## config.mk

```make
export PLATFORM = asap7
export DESIGN_NAME = prbs8_err_ctr
export DESIGN_NICKNAME = d
export VERILOG_FILES = /design/src/rtl/prbs8_err_ctr.sv
export SDC_FILE = /design/constraint.sdc
export NUM_CORES = 1
export LEC_CHECK = 0
export BUFFER_PORTS_ARGS = -buffer_cell BUFx2_ASAP7_75t_R
export CAP_MARGIN = 10
export CORE_UTILIZATION = 26
export CORNER = BC
export CTS_CLUSTER_DIAMETER = 30
export CTS_CLUSTER_SIZE = 24
export DETAILED_ROUTE_END_ITERATION = 10
export GPL_TIMING_DRIVEN = 0
export PLACE_DENSITY = 0.49
export SKIP_CTS_REPAIR_TIMING = 1
export SYNTH_ARGS = -nofsm -noshare
export SYNTH_HDL_FRONTEND = slang
export SYNTH_SLANG_ARGS = --single-unit
```

## constraint.sdc

```tcl
# times in ps, capacitances in fF
create_clock -name clk -period 300 [get_ports clk]
set_input_delay 30 -clock clk [delete_from_list [all_inputs] [get_ports clk]]
set_output_delay 30 -clock clk [all_outputs]
set_load 1 [all_outputs]
```

## src/rtl/prbs8_err_ctr.sv

```systemverilog
// +--------------------------------------------------------------------------+
// | prbs8_err_ctr : saturating up-counter with clear priority over increment  |
// | Revision      : 1.0                                                       |
// +--------------------------------------------------------------------------+
`default_nettype none

module prbs8_err_ctr #(
  parameter int ERR_W = 16
) (
  input  logic             clk,
  input  logic             rst,
  input  logic             inc_i,
  input  logic             clr_i,
  output logic [ERR_W-1:0] cnt_o
);

  logic [ERR_W-1:0] cnt_q, cnt_d;

  always_comb begin
    cnt_d = cnt_q;
    if (clr_i) begin
      cnt_d = '0;
    end else if (inc_i && (cnt_q != {ERR_W{1'b1}})) begin
      cnt_d = cnt_q + ERR_W'(1);
    end
  end

  always_ff @(posedge clk or posedge rst) begin
    if (rst) begin
      cnt_q <= '0;
    end else begin
      cnt_q <= cnt_d;
    end
  end

  assign cnt_o = cnt_q;

endmodule

`default_nettype wire

```

==> results of run 1 <==
-- cells in the final DEF (no fill, tap or decap), drive strengths merged, types with 2 or more instances in the layout --
| cell type | instances |
|---|---|
| AND3 | 5 |
| TIEHI | 16 |
| OR3 | 8 |
| AND2 | 3 |
| OA21 | 2 |
| AO21 | 7 |
| NAND2 | 2 |
| DFFASRHQN | 16 |
| XNOR2 | 3 |
| OR4 | 2 |
| INV | 20 |
| OAI21 | 6 |
| OR2 | 4 |
| OA211 | 6 |
| BUF | 25 |
-- power groups by stage --
| stage | clock network (mW) | logic [mW] | registers (mW) |
|---|---|---|---|
| after floorplan | 0 | 0.00850 | 0.0479 |
| after global placement | 0 | 0.0117 | 0.0480 |
| after detailed placement | 0 | 0.0117 | 0.0480 |
| after CTS | 0.0555 | 0.0117 | 0.0465 |
| after global routing | 0.0584 | 0.0124 | 0.0466 |
| final | 0.0545 | 0.0117 | 0.0465 |
-- logic make-up after synthesis --
| kind of cell | after synthesis | synth area share |
|---|---|---|
| simple gates | 28 | 0.204 |
| flops | 16 | 0.473 |
| xor+xnor | 3 | 0.0387 |
| other cells | 1 | 0.00341 |
| buf+inv | 22 | 0.0853 |
| compound gates | 23 | 0.196 |
-- path summary, 6_finish.rpt --
check | from | to | slack (ps) | cells past startpoint
setup / recovery | cnt_o[1] | cnt_o[8] | 99 | 6
hold / removal | clr_i | cnt_o[14] | 4 | 2
setup reg to reg | cnt_o[1] | cnt_o[8] | 99 | 6
hold reg to reg | cnt_o[0] | cnt_o[0] | 45 | 1
max in group asynchronous | rst | cnt_o[5] | 265 | 2
min in group asynchronous | rst | cnt_o[14] | 17 | 2
-- layout make-up --
| type | instances | area (µm²) | area share |
|---|---|---|---|
| plain buffers | 2 | 0.219 | 0.0131 |
| clock buffers | 4 | 0.394 | 0.0236 |
| inverters | 20 | 0.875 | 0.0524 |
| multi-input cells | 54 | 5.61 | 0.336 |
| flip-flops and latches | 16 | 6.07 | 0.363 |
| well taps | 50 | 1.46 | 0.0873 |
| tie cells | 16 | 0.700 | 0.0419 |
| repair buffers | 19 | 1.39 | 0.0829 |
-- per-stage QoR --
step | util | total power, mW | worst slack (ps) | hold WS, ps
after CTS | 0.355 | 0.114 | 99.3 | 2.78
after global routing | 0.355 | 0.117 | 94.7 | 1.80
after detailed placement | 0.347 | 0.0597 | 104 | 40.8
after global placement | 0.347 | 0.0597 | 104 | 40.4
final | 0.355 | 0.113 | 99.2 | 3.71
after floorplan | - | 0.0564 | 112 | 24.6
-- routing by layer --
metal	vias to the layer above	GRT usage	wire length, µm
M7	-	0	0
M6	0	0	0
M5	0	0.0104	7
M4	8	0.0240	27
M3	60	0.0710	109
M2	550	0.0881	97
M1	366	-	-
-- worst max-delay path, stage by stage, from the launching register on --
cell and delay (ps):
DFFASRHQNx1 53, OR5x1 43, NOR3x1 23, AO21x1 20
BUFx6f 16, XNOR2x1 16, AND2x2 16
==> results.json, run 1 <==
{
  "skew_ps": 2.41,
  "core_area_um2": 47.0,
  "min_period_ps": 201,
  "ys_seq_elements": 16,
  "setup_viol": 0,
  "hpwl_um": 187,
  "cts_root_buffer": "BUFx2",
  "numCtsBuffers": 3,
  "max_freq_mhz": 4980,
  "fp.dieW_um": 9.02,
  "via_per_inst": 5.44,
  "syn_area_um2": 12.8,
  "synth_top_area_share": 0.473,
  "grt_pass1_vias": 902,
  "num-fill-cells": 253,
  "relSlewSlack": 0.688,
  "netlist-cell-type-count": 24,
  "synthTopCellsByCount": "INVx1 (20), DFFASRHQNx1 (16), AO21x1 (7), OR3x1 (7)",
  "initial_core_util": 0.273,
  "nets": 136,
  "synth_cells": 93,
  "dieArea_um2": 81.4,
  "tritoncts": "done",
  "hold_viol": 0,
  "crit_path_start_kind": "flip-flop",
  "dp.cells": 177,
  "drive_gt1_frac": 0.328,
  "p_clk_frac": 0.484,
  "yosysWarningCount": 1,
  "synth_area_leaders": "DFFASRHQNx1 (47%), INVx1 (6.8%), OA211x2 (5.5%)",
  "cap_violations": 0,
  "async_flop_share": 1.00,
  "outcome": "finished, final reports clean",
  "clk_path_buf_depth": 2,
  "worst_pin_slew_ps": 99.7,
  "track_usage": 0.0394,
  "drc": 0,
  "tns_ps": 0,
  "cp_data_required_time_ps": 320,
  "grt.overflow.total": 0,
  "ir_worst_vdd_mv": 1.85,
  "clock_latency_ps": 32,
  "largest_reg_flops": 16,
  "p_comb_frac": 0.103,
  "stdcell_area_um2": 16.7,
  "num_antenna_cells": 0,
  "portBuffers": 19,
  "placedInstanceArea_um2": 16.3,
  "wirelength_um": 242,
  "path_max_fanout": 8,
  "fp.dieH_um": 9.02,
  "num_vias": 984,
  "seqPwrFrac": 0.413,
  "drt_first_iter_violations": 19,
  "clkSlewWorstSetupHoldPaths_ps": 21,
  "grt_max_degree": 17,
  "syn_area_per_cell_um2": 0.138,
  "hold_class": "in2reg",
  "critical_path_class": "reg2reg",
  "switching_power_mw": 0.0346,
  "switching_share": 0.307,
  "core.rowCount": 25,
  "clock-sinks": 16,
  "power_density_mw_per_mm2": 6750,
  "ioPinCount": 20,
  "synth_largest_area_cell": "DFFASRHQNx1",
  "grt_pass1_wl_um": 397,
  "gp_congestion": 0.491,
  "worstPathArrival_ps": 221,
  "wl_per_cell_um": 1.34,
  "ys.flop_type": "DFFASRHQNx1",
  "seq_area_frac_synth": 0.473,
  "finalMaxSlewViolations": 0,
  "intPower_mw": 0.0781,
  "final_antenna_net_count": 0,
  "yosysMostFrequentCell": "INVx1",
  "finalNonFillerCells": 181,
  "firstDrtPassIters": 2,
  "fin_crit_sh": 0.669,
  "area_delta_synth_final_pct": 30.4,
  "htreeDepth": 1,
  "p_leak_nw": 7.60,
  "rsz0062_at_grt": "no",
  "setup.worst_path.end_class": "flip-flop"
}
Note: power is estimated with default switching activity, not from simulation.
==> run 2: changes to the inputs <==
==> constraint.sdc (replaced) <==
# times in ps, capacitances in fF
create_clock -name clk -period 190 [get_ports clk]
set_input_delay 19 -clock clk [delete_from_list [all_inputs] [get_ports clk]]
set_output_delay 19 -clock clk [all_outputs]
set_load 1 [all_outputs]
==> run 2 against run 1 <==
Against the previous run: the run now ends with setup timing unresolved; worst hold slack improved by 1.1 ps; global-route usage is the same; die area did not move; sequential cell count did not move; first-iteration DRC count up 63%; maximum frequency rose by 4.0%; critical path depth decreased by 1; final area rose by 5.7%; wire length increased by 3.7%; sequential share of layout area is 1.9 points lower; setup slack worse by 100 ps; final cell count rose by 6.1%; largest power group unchanged.
==> results.json, run 2 (same netlist as run 1, synthesis figures left out) <==
{
  "outcome": "finished, violations left",
  "violations": "setup timing",
  "cp_data_required_time_ps": 210,
  "area_delta_synth_final_pct": 37.8,
  "intPower_mw": 0.127,
  "worstReg2RegStart": "cnt_o[6]",
  "seqPwrFrac": 0.399,
  "dp.cells": 177,
  "min_period_ps": 193,
  "clock-sinks": 16,
  "cap_violations": 0,
  "critPathMaxStageDelay_ps": 52,
  "cp_slowest_cell": "DFFASRHQNx1",
  "path_cells": "OR5x1, OR3x1, OA211x2, XNOR2x2, AND2x2",
  "cp_num_buf_inv": 0,
  "firstDrtPassIters": 2,
  "p_comb_frac": 0.128,
  "fp.dieH_um": 9.02,
  "grt_pass1_wl_um": 397,
  "wl_m4_um": 27,
  "p_leak_nw": 8.99,
  "power_density_mw_per_mm2": 10300,
  "track_usage": 0.0394,
  "cts_root_buffer": "BUFx2",
  "numCtsBuffers": 3,
  "initial_core_util": 0.273,
  "fp.dieW_um": 9.02,
  "num_antenna_cells": 0,
  "layout_common_cells": "BUFx2 (24), INVx1 (20), DFFASRHQNx1 (16), TIEHIx1 (16), BUFx3 (10)",
  "drive_gt1_frac": 0.380,
  "worst_pin_slew_ps": 98.8,
  "portBuffers": 19,
  "drc": 0,
  "switching_power_mw": 0.0558,
  "crit_end": "cnt_o[1]",
  "path_depth": 5,
  "grt_max_degree": 17,
  "clock_latency_ps": 32,
  "skew_ps": 2.22,
  "rrSetupSlack_ps": -3,
  "setup_slack_ps": -3.04,
  "hold_viol": 0,
  "timing.hold.ws_ps": 4.83,
  "num-fill-cells": 252,
  "num_vias": 1006,
  "setup_viol": 5,
  "dieArea_um2": 81.4,
  "relSlewSlack": 0.691,
  "wl_m2_um": 100,
  "critical_path_class": "reg2reg",
  "wirelength_um": 251,
  "finalMaxSlewViolations": 0,
  "ir_worst_vdd_mv": 3.03,
  "p_clk_frac": 0.473,
  "fin_crit_sh": 1.02,
  "path_max_fanout": 4,
  "total_power_mw": 0.183,
  "max_freq_mhz": 5180,
  "reg2reg_depth": 5,
  "wl_per_cell_um": 1.31,
  "final_common_cell": "BUFx2",
  "largest_reg_flops": 16,
  "hold_class": "in2reg",
  "worstSetupStartpoint": "cnt_o[6]",
  "switching_share": 0.306,
  "nets": 147,
  "gp_congestion": 0.491,
  "r2r-end": "cnt_o[1]",
  "grt.overflow.total": 0,
  "critPathTopFamily": "simple AND/OR/NAND/NOR gates",
  "final_antenna_net_count": 0,
  "hpwl_um": 187,
  "setup.worst_path.end_class": "flip-flop",
  "core.rowCount": 25,
  "clk_path_buf_depth": 2,
  "via_per_inst": 5.24,
  "drt_first_iter_violations": 31,
  "grt_pass1_vias": 902,
  "tritoncts": "done",
  "clkSlewWorstSetupHoldPaths_ps": 21,
  "finalNonFillerCells": 192,
  "htreeDepth": 1,
  "final_util": 0.376,
  "worstPathArrival_ps": 213,
  "core_area_um2": 47.0,
  "ioPinCount": 20,
  "wl_m3_um": 116,
  "rsz0062_at_grt": "yes",
  "crit_path_start_kind": "flip-flop"
}
-- run 2: worst min path at each step --
| stage | startpoint | endpoint | cells after the start |
|---|---|---|---|
| floorplan | clr_i | cnt_o[14] | 1 |
| global placement | clr_i | cnt_o[14] | 2 |
| detailed placement | clr_i | cnt_o[14] | 2 |
| CTS | clr_i | cnt_o[14] | 2 |
| global route | clr_i | cnt_o[14] | 3 |
| finish | clr_i | cnt_o[14] | 3 |
-- run 2: per-layer routing --
metal | vias to the layer above | track usage | part of all wire
M7 | - | 0 | 0
M6 | 0 | 0 | 0
M5 | 0 | 0.0104 | 0.028
M4 | 8 | 0.0240 | 0.11
M3 | 54 | 0.0710 | 0.46
M2 | 556 | 0.0881 | 0.40
M1 | 388 | - | -
-- run 2: cell type report --
class	count	area [µm²]	share of cell area
tie cells	16	0.700	0.0396
plain buffers	2	0.219	0.0124
repair buffers	30	2.33	0.132
well taps	50	1.46	0.0826
inverters	20	0.875	0.0495
multi-input cells	54	5.61	0.318
clock buffers	4	0.394	0.0223
flip-flops and latches	16	6.07	0.344
-- run 2: tightest hold or removal path, delay by kind of cell --
kind,cells,cell delay (ps)
AO/OA/AOI/OAI,1,8
buffers and inverters,2,24
-- run 2: metrics by stage --
stage,TNS (ps),instance area (µm²),setup WS (ps)
global placement,-16.5,16.3,-5.66
finish,-8.86,17.7,-3.04
global route,-38.3,17.7,-8.78
detailed placement,-22.3,16.3,-6.44
floorplan,0,13.5,2.14
CTS,-55.1,16.7,-10.7
-- run 2: power groups by stage --
stage                     Sequential, mW  Clock (mW)  Combinational (mW)
after floorplan                   0.0756           0              0.0134
after global placement            0.0758           0              0.0184
after detailed placement          0.0758           0              0.0184
after CTS                         0.0734      0.0877              0.0185
after global routing              0.0729      0.0922              0.0248
final                             0.0729      0.0864              0.0234
==> run 3: changes to the inputs <==
--- a/config.mk
+++ b/config.mk
@@ -13,7 +13,7 @@
 export CTS_CLUSTER_SIZE = 24
 export DETAILED_ROUTE_END_ITERATION = 10
 export GPL_TIMING_DRIVEN = 0
-export PLACE_DENSITY = 0.49
+export PLACE_DENSITY = 0.47
 export SKIP_CTS_REPAIR_TIMING = 1
 export SYNTH_ARGS = -nofsm -noshare
 export SYNTH_HDL_FRONTEND = slang
==> run 3 against run 2 <==
Against the previous run: the run still ends with setup timing unresolved; via count decreased by 2.4%; critical path type unchanged; register-to-register slack worse by 3 ps; maximum frequency decreased by 1.4%; clock skew rose by 0.40 ps; clock power shrank 29%; non-clock buffer count is 5 lower; worst hold slack better by 0.058 ps; utilization down 1.3 points; die area stayed put; sequential cell count is the same.
==> results.json, run 3 (same netlist as run 1, synthesis figures left out) <==
{
  "grt_max_degree": 17,
  "worst_pin_slew_ps": 101,
  "wl_per_cell_um": 1.40,
  "r2r-end": "cnt_o[8]",
  "final_common_cell": "BUFx2",
  "holdPathStages": 3,
  "path_max_fanout": 8,
  "core_area_um2": 47.0,
  "cap_violations": 0,
  "min_period_ps": 196,
  "setup.worst_path.end_class": "flip-flop",
  "reg2reg_depth": 6,
  "hold_class": "in2reg",
  "fp.dieH_um": 9.02,
  "ir_worst_vdd_mv": 2.19,
  "tns_ps": -23.8,
  "numCtsBuffers": 3,
  "track_usage": 0.0424,
  "num_antenna_cells": 0,
  "hpwl_um": 193,
  "gp_congestion": 0.498,
  "grt.overflow.total": 0,
  "setup_slack_ps": -5.80,
  "worstPathArrival_ps": 215,
  "power_density_mw_per_mm2": 9130,
  "fin_crit_sh": 1.03,
  "crit_path_start_kind": "flip-flop",
  "violations": "setup timing",
  "layout_common_cells": "BUFx2 (24), INVx1 (20), DFFASRHQNx1 (16), TIEHIx1 (16)",
  "htreeDepth": 1,
  "firstDrtPassIters": 2,
  "critical_path_class": "reg2reg",
  "area_delta_synth_final_pct": 33.0,
  "clock-sinks": 16,
  "final_util": 0.362,
  "cp_data_required_time_ps": 209,
  "final_antenna_net_count": 0,
  "max_freq_mhz": 5110,
  "wirelength_um": 261,
  "tritoncts": "done",
  "clk_path_buf_depth": 2,
  "nets": 142,
  "dieArea_um2": 81.4,
  "finalMaxSlewViolations": 0,
  "hold_viol": 0,
  "via_per_inst": 5.28,
  "clkSlewWorstSetupHoldPaths_ps": 21,
  "drt_first_iter_violations": 24,
  "min_from": "clr_i",
  "cts_root_buffer": "BUFx2",
  "total_power_mw": 0.156,
  "outcome": "finished, violations left",
  "largest_reg_flops": 16,
  "num_vias": 982,
  "grt_pass1_vias": 888,
  "worstHoldEndpoint": "cnt_o[14]",
  "grt_pass1_wl_um": 422,
  "initial_core_util": 0.273,
  "setup_viol": 7,
  "p_leak_nw": 8.13,
  "fp.dieW_um": 9.02,
  "core.rowCount": 25,
  "ioPinCount": 20,
  "worstReg2RegStart": "cnt_o[0]",
  "rsz0062_at_grt": "yes",
  "rrSetupSlack_ps": -6,
  "portBuffers": 19,
  "skew_ps": 2.62,
  "drc": 0,
  "relSlewSlack": 0.683,
  "clock_latency_ps": 32,
  "drive_gt1_frac": 0.353
}
## run 3: changes by cell type in the layout (fill, tap and decap cells not counted), sizes merged
cell,change
BUF,-6
## run 3: routing by layer
layer	part of all wire	routed length [µm]	track usage	up-vias
M1	-	-	-	378
M2	0.42	110	0.0973	551
M3	0.45	117	0.0754	44
M4	0.10	26	0.0255	9
M5	0.027	7	0.0104	0
M6	0	0	0	0
M7	0	0	0	-
## run 3: through the flow
stage	worst slack (ps)	hold WS, ps	cell area [µm²]	instances
2_1_floorplan	2.14	13.6	13.5	108
3_3_place_gp	-6.87	29.2	16.3	177
3_5_place_dp	-8.23	29.0	16.3	177
4_1_cts	-11.9	-8.52	16.5	180
5_1_grt	-8.53	4.83	17.0	186
6_report	-5.80	4.89	17.0	186
## run 3: worst max path at each step
stage,depth (start not counted),slack (ps),endpoint,start
CTS,6,-12,cnt_o[8],cnt_o[1]
finish,6,-6,cnt_o[8],cnt_o[0]
global route,6,-9,cnt_o[8],cnt_o[0]
detailed placement,6,-8,cnt_o[8],cnt_o[1]
global placement,6,-7,cnt_o[8],cnt_o[1]
floorplan,6,2,cnt_o[8],cnt_o[1]
## run 3: worst max-delay path: stages (launching register included)
cell and delay (ps):
DFFASRHQNx1 52, OR5x1 43, NOR3x1 20, AO21x1 18, BUFx6f 16, XNOR2x1 16, AND2x2 16
## run 3: layout make-up
class / count / area [µm²]
fillers: 255 / 30.0
flip-flops and latches: 16 / 6.07
multi-input cells: 54 / 5.61
repair buffers: 25 / 1.90
well taps: 50 / 1.46
inverters: 20 / 0.875
tie cells: 16 / 0.700
clock buffers: 3 / 0.219
plain buffers: 2 / 0.219
## run 3: power by group
| group | internal (mW) | switching, mW |
|---|---|---|
| registers | 0.0718 | 0.00162 |
| logic | 0.00845 | 0.0125 |
| clock network | 0.0216 | 0.0398 |
| total | 0.102 | 0.0538 |
